==> src/rtl/outp_beat_serializer.sv <==
// Captures a wide output vector and streams it LSB-first as LANE_WIDTH-bit beats
// under valid/ready, keeping a running XOR signature of the beats accepted in each frame.
module outp_beat_serializer #(
  parameter int OUT_WIDTH  = 131,
  parameter int LANE_WIDTH = 8
) (
  input  logic                  clk,
  input  logic                  reset,
  input  logic                  cap_valid,
  output logic                  cap_ready,
  input  logic [OUT_WIDTH-1:0]  outp_in,
  output logic                  ser_valid,
  input  logic                  ser_ready,
  output logic [LANE_WIDTH-1:0] ser_data,
  output logic                  ser_last,
  output logic [LANE_WIDTH-1:0] sig_out,
  output logic                  sig_valid
);

  localparam int NBEATS = (OUT_WIDTH + LANE_WIDTH - 1) / LANE_WIDTH;
  localparam int CNT_W  = (NBEATS > 1) ? $clog2(NBEATS) : 1;
  localparam int SH_W   = NBEATS * LANE_WIDTH;
  localparam logic [CNT_W-1:0] LAST_CNT = CNT_W'(NBEATS - 1);

  typedef enum logic {S_IDLE, S_SEND} state_t;

  state_t                r_state;
  logic [SH_W-1:0]       r_shift;
  logic [CNT_W-1:0]      r_cnt;
  logic [LANE_WIDTH-1:0] r_sig;
  logic                  r_sig_vld;
  logic [SH_W-1:0]       w_load;
  logic [LANE_WIDTH-1:0] w_beat;
  logic                  w_last;

  // Zero-pad the captured vector up to a whole number of beats.
  always_comb begin
    w_load = '0;
    w_load[OUT_WIDTH-1:0] = outp_in;
  end

  assign w_beat = r_shift[LANE_WIDTH-1:0];
  assign w_last = (r_cnt == LAST_CNT);

  always_ff @(posedge clk or posedge reset) begin
    if (reset) begin
      r_state   <= S_IDLE;
      r_shift   <= '0;
      r_cnt     <= '0;
      r_sig     <= '0;
      r_sig_vld <= 1'b0;
    end else begin
      r_sig_vld <= 1'b0;
      case (r_state)
        S_IDLE: begin
          if (cap_valid) begin
            r_shift <= w_load;
            r_cnt   <= '0;
            r_sig   <= '0;
            r_state <= S_SEND;
          end
        end
        S_SEND: begin
          if (ser_ready) begin
            r_sig   <= r_sig ^ w_beat;
            r_shift <= r_shift >> LANE_WIDTH;
            r_cnt   <= r_cnt + CNT_W'(1);
            if (w_last) begin
              r_state   <= S_IDLE;
              r_sig_vld <= 1'b1;
            end
          end
        end
        default: r_state <= S_IDLE;
      endcase
    end
  end

  // Outputs depend only on registered state, never on ser_ready or cap_valid.
  assign cap_ready = (r_state == S_IDLE);
  assign ser_valid = (r_state == S_SEND);
  assign ser_data  = w_beat;
  assign ser_last  = ser_valid && w_last;
  assign sig_out   = r_sig;
  assign sig_valid = r_sig_vld;

endmodule

==> config.mk <==
export PLATFORM = ihp-sg13g2
export DESIGN_NAME = outp_beat_serializer
export DESIGN_NICKNAME = d
export VERILOG_FILES = /design/src/rtl/outp_beat_serializer.sv
export SDC_FILE = /design/constraint.sdc
export NUM_CORES = 1
export LEC_CHECK = 0
export ABC_AREA = 1
export BUFFER_PORTS_ARGS = -buffer_cell sg13g2_buf_2
export CAP_MARGIN = 5
export CORE_UTILIZATION = 44
export CTS_CLUSTER_SIZE = 5
export DETAILED_ROUTE_END_ITERATION = 10
export PLACE_DENSITY = 0.69
export SETUP_SLACK_MARGIN = 0.3
export SLEW_MARGIN = 10
export SYNTH_ARGS = -nofsm -noshare
export SYNTH_HDL_FRONTEND = slang
export SYNTH_SLANG_ARGS = --single-unit
==> constraint.sdc <==
create_clock -name clk -period 3.6 [get_ports clk]
set_input_delay 1.08 -clock clk [delete_from_list [all_inputs] [get_ports clk]]
set_output_delay 1.08 -clock clk [all_outputs]
set_load 0.02 [all_outputs]
==> results.py <==
metrics = {
    "layout": {
        "num-fill-cells": 1768,
        "multi_input_area_sq_um": 4697,
        "design.final.nets": 1277,
        "area.growth.synth_to_final_pct": 19.51,
        "drive_above_1_share_pct": 18.28,
        "antenna_cells_inserted": 0,
        "seq_area_sq_um": 7152,
        "utilization_pct": 53.40,
    },
    "power_and_ir_drop": {
        "power_density_nw_per_um2": 386.9,
        "report.power.total_mw": 6.311,
        "power.combinational.fraction_pct": 18.2,
        "p_int_mw": 4.885,
        "cellLeakagePower_nw": 985.3,
        "p_sw_mw": 1.425,
        "clkPwrFrac_pct": 30.4,
        "power.sequential.fraction_pct": 51.4,
        "proportion_of_total_power_due_to_net_switching_pct": 22.58,
        "peakVddDrop_uv": 4672,
    },
    "die": {
        "rows": 46,
        "die_w_um": 211.1,
        "io_pins": 155,
        "initial_core_utilization_pct": 44.68,
        "dieHeight_um": 211.1,
        "coreArea_sq_um": 30550,
        "tapcell.inserted": 0,
        "die_area_sq_um": 44580,
    },
    "clocking": {
        "cts_max_path_buffers": 3,
        "cts_hold_buf": 0,
        "cts_made_buffers": 49,
        "cts_htree_levels": 5,
        "post-cts-setup-buffer-count": 0,
        "cts.reportedPaths.clkPinSlew_ns": 0.02,
        "cts_tree": "built",
        "cts_sinks": 146,
        "cts_root_buffer": "buf_8",
        "clock_latency_ns": 0.37,
        "cts.repair.resized": 0,
    },
    "grt": {
        "grt_overflow_total": 0,
        "grt_first_pass_wirelength_mm": 42.24,
        "initial_antenna_violation_count": 0,
        "global_route_usage_sum_pct": 8.216,
        "grt_pass1_vias": 6626,
        "grt_start_max_net_pins": 17,
    },
    "logic_synthesis": {
        "synth_comb_area_leader": "compound AO/OA/AOI/OAI gates",
        "synth_simple_gate_area_share_pct": 16.30,
        "muxShareOfSynthArea_pct": 0,
        "synth_cell_type_count": 25,
        "synth_compound_gate_area_share_pct": 18.12,
        "postSynthNetCount": 1030,
        "seq_area_frac_synth_pct": 52.40,
        "share_of_the_synthesized_netlist_area_taken_by_xor_and_xnor_gates_pct": 0,
        "synth_area_sq_um": 13650,
        "synth_seq_cells": 146,
        "ys_warn_count": 1,
        "mean_instance_size_in_the_synthesized_netlist_sq_um": 15.25,
        "syn_inst": 895,
    },
    "route": {
        "drtIter0Drc": 219,
        "vias_per_cell": 5.392,
        "post-route-drc-count": 0,
        "routed_wirelength_normalized_by_instance_count_um": 23.52,
        "antenna_violating_nets_post_route": 0,
        "drt_first_pass_iters": 4,
        "maxUsedRoutingLayer": "Metal4",
        "dr_wl_metal3_mm": 12.71,
        "drt-total-wl_mm": 27.15,
        "route.metal4.wl_um": 361,
        "route.vias.total": 6222,
        "metal2Wirelength_mm": 14.08,
    },
    "setup_path": {
        "worstPathBufferInverterCount": 3,
        "reg2reg_slack_ns": 1.83,
        "worst_path_arrival_time_ns": 0.96,
        "cp_slowest_cell": "dfrbpq_1",
        "crit_path_start_kind": "flop",
        "worst_r2r_endpoint": "sig_out[4]$_DFFE_PP0P_",
        "critical_path.max_fanout": 7,
        "cp.required_ns": 2.52,
        "critical_path.top_delay_family": "flip-flops",
        "setup.worst_path.class": "flop to output port",
        "crit_path_cell_trace": "inv_8 > buf_1 > buf_2",
        "critPathCaptureType": "output port",
        "worst_r2r_path_depth": 11,
        "regToRegStartpoint": "ser_valid$_DFF_PP0_",
        "max_stage_delay_ns": 0.30,
    },
    "timing": {
        "setup_slack_ns": 1.558,
        "drv_fanout": 1,
        "max_slew.worst_pin.slew_ns": 0.2560,
        "unrepaired_setup_endpoints_after_global_routing": "false",
        "fin_worst_hold_slack_ns": 0.2971,
        "skew_ns": 0.005684,
        "final-max-slew-violation-count": 0,
        "period_needed_ns": 2.042,
        "max_freq_mhz": 489.8,
        "setup_violations": 0,
        "slew-limit-headroom_pct": 89.79,
        "report.final.hold_viol_count": 0,
        "finalSetupTns_ns": 0,
        "finalCritPeriodShare_pct": 56.71,
    },
    "status": {
        "status": "finished, violations left",
        "violations_in_the_final_reports": "max-fanout violations",
    },
    "place": {
        "gp_congestion": 0.5573,
        "place_hpwl_mm": 21.49,
        "io_buffer_count": 154,
        "placement.setup.worst_slack_ns": 1.248,
    },
    "worst_hold_path": {
        "capture_endpoint_of_the_worst_hold_path": "r_shift[93]$_DFFE_PP0P_",
        "min-delay-start": "r_shift[93]$_DFFE_PP0P_",
        "min_path_cells": 2,
        "worstHoldPathType": "flop to flop",
    },
    "job": {
        "maxCapViolations": 0,
    },
}
[sequential cells by signal (all words and copies together) (netlist names)]
signal     cells
r_cnt          5
r_shift      131
ser_valid      1
sig_out        8
sig_valid      1
[cell usage after synthesis (all sizes together)]
| cell | instances | area [sq um] |
|---|---|---|
| dfrbpq | 146 | 7152 |
| nor2 | 143 | 1041 |
| a21oi | 134 | 1216 |
| inv | 124 | 689.5 |
| nand2 | 116 | 849.1 |
| o21ai | 115 | 1043 |
| buf | 67 | 1110 |
| a21o | 16 | 203.2 |
| nor3 | 10 | 90.72 |
| nand2b | 9 | 81.65 |
| and3 | 8 | 101.6 |
| nor2b | 2 | 18.14 |
| a22oi | 1 | 10.85 |
| and2 | 1 | 9.072 |
| nand3 | 1 | 9.072 |
| nand3b | 1 | 12.70 |
| nand4 | 1 | 10.89 |
[power by group through the flow]
stage | Sequential [mW] | Combinational, mW | Clock (mW)
final | 3.24 | 1.15 | 1.92
after global routing | 3.29 | 1.31 | 2.02
after CTS | 3.25 | 1.17 | 1.94
after detailed placement | 3.26 | 1.16 | 0
after global placement | 3.25 | 1.14 | 0
after floorplan | 3.24 | 0.874 | 0
[stage by stage]
stage | area, sq um | cells
4_1_cts | 16310 | 1154
3_5_place_dp | 14730 | 1091
2_1_floorplan | 13650 | 895
3_3_place_gp | 14730 | 1091
6_report | 16310 | 1154
5_1_grt | 16310 | 1154
[worst register-to-register path, stage by stage, from the launching register on]
cell and delay, ns:
dfrbpq_1 0.27, inv_8 0.05, buf_1 0.13, buf_1 0.13, nand2_2 0.09, nand2_2 0.09, buf_1 0.17, buf_1 0.17
buf_1 0.18, buf_1 0.18, a21oi_1 0.09, nor3_1 0.10
[worst max path at each step]
stage / startpoint / endpoint / slack, ns / cells after the start
floorplan: reset / r_cnt[0]$_DFFE_PP0P_ / 1.04 / 1
global placement: ser_ready / sig_out[6]$_DFFE_PP0P_ / 1.28 / 9
detailed placement: ser_ready / sig_out[6]$_DFFE_PP0P_ / 1.25 / 9
CTS: ser_valid$_DFF_PP0_ / cap_ready / 1.52 / 3
global route: ser_valid$_DFF_PP0_ / ser_last / 1.48 / 3
finish: ser_valid$_DFF_PP0_ / cap_ready / 1.56 / 3
[logic make-up after synthesis]
family,Yosys count
flops,146
buf+inv,191
simple gates,292
compound gates,266
[final cells by class]
type / instances / area share, %
clock buffer: 49 / 9.220
clock inverter: 14 / 0.4671
inverter: 124 / 4.238
multi-input combinational: 558 / 28.80
sequential: 146 / 43.84
timing repair buffer: 263 / 13.44
[routing by layer]
| metal | vias up | track usage (%) |
|---|---|---|
| Metal1 | 3460 | - |
| Metal2 | 2692 | 19.74 |
| Metal3 | 70 | 13.71 |
| Metal4 | 0 | 0.01987 |
| Metal5 | - | 0 |
[layout by cell type (no fill, tap or decap), drive strengths merged]
cell and instances:
a21o 16, a21oi 134, a22oi 1, and2 1, and3 8, buf 312, dfrbpq 146, inv 138
nand2 116, nand2b 9, nand3 1, nand3b 1, nand4 1, nor2 143, nor2b 2, nor3 10
o21ai 115
Note: power is estimated with default switching activity, not from simulation.
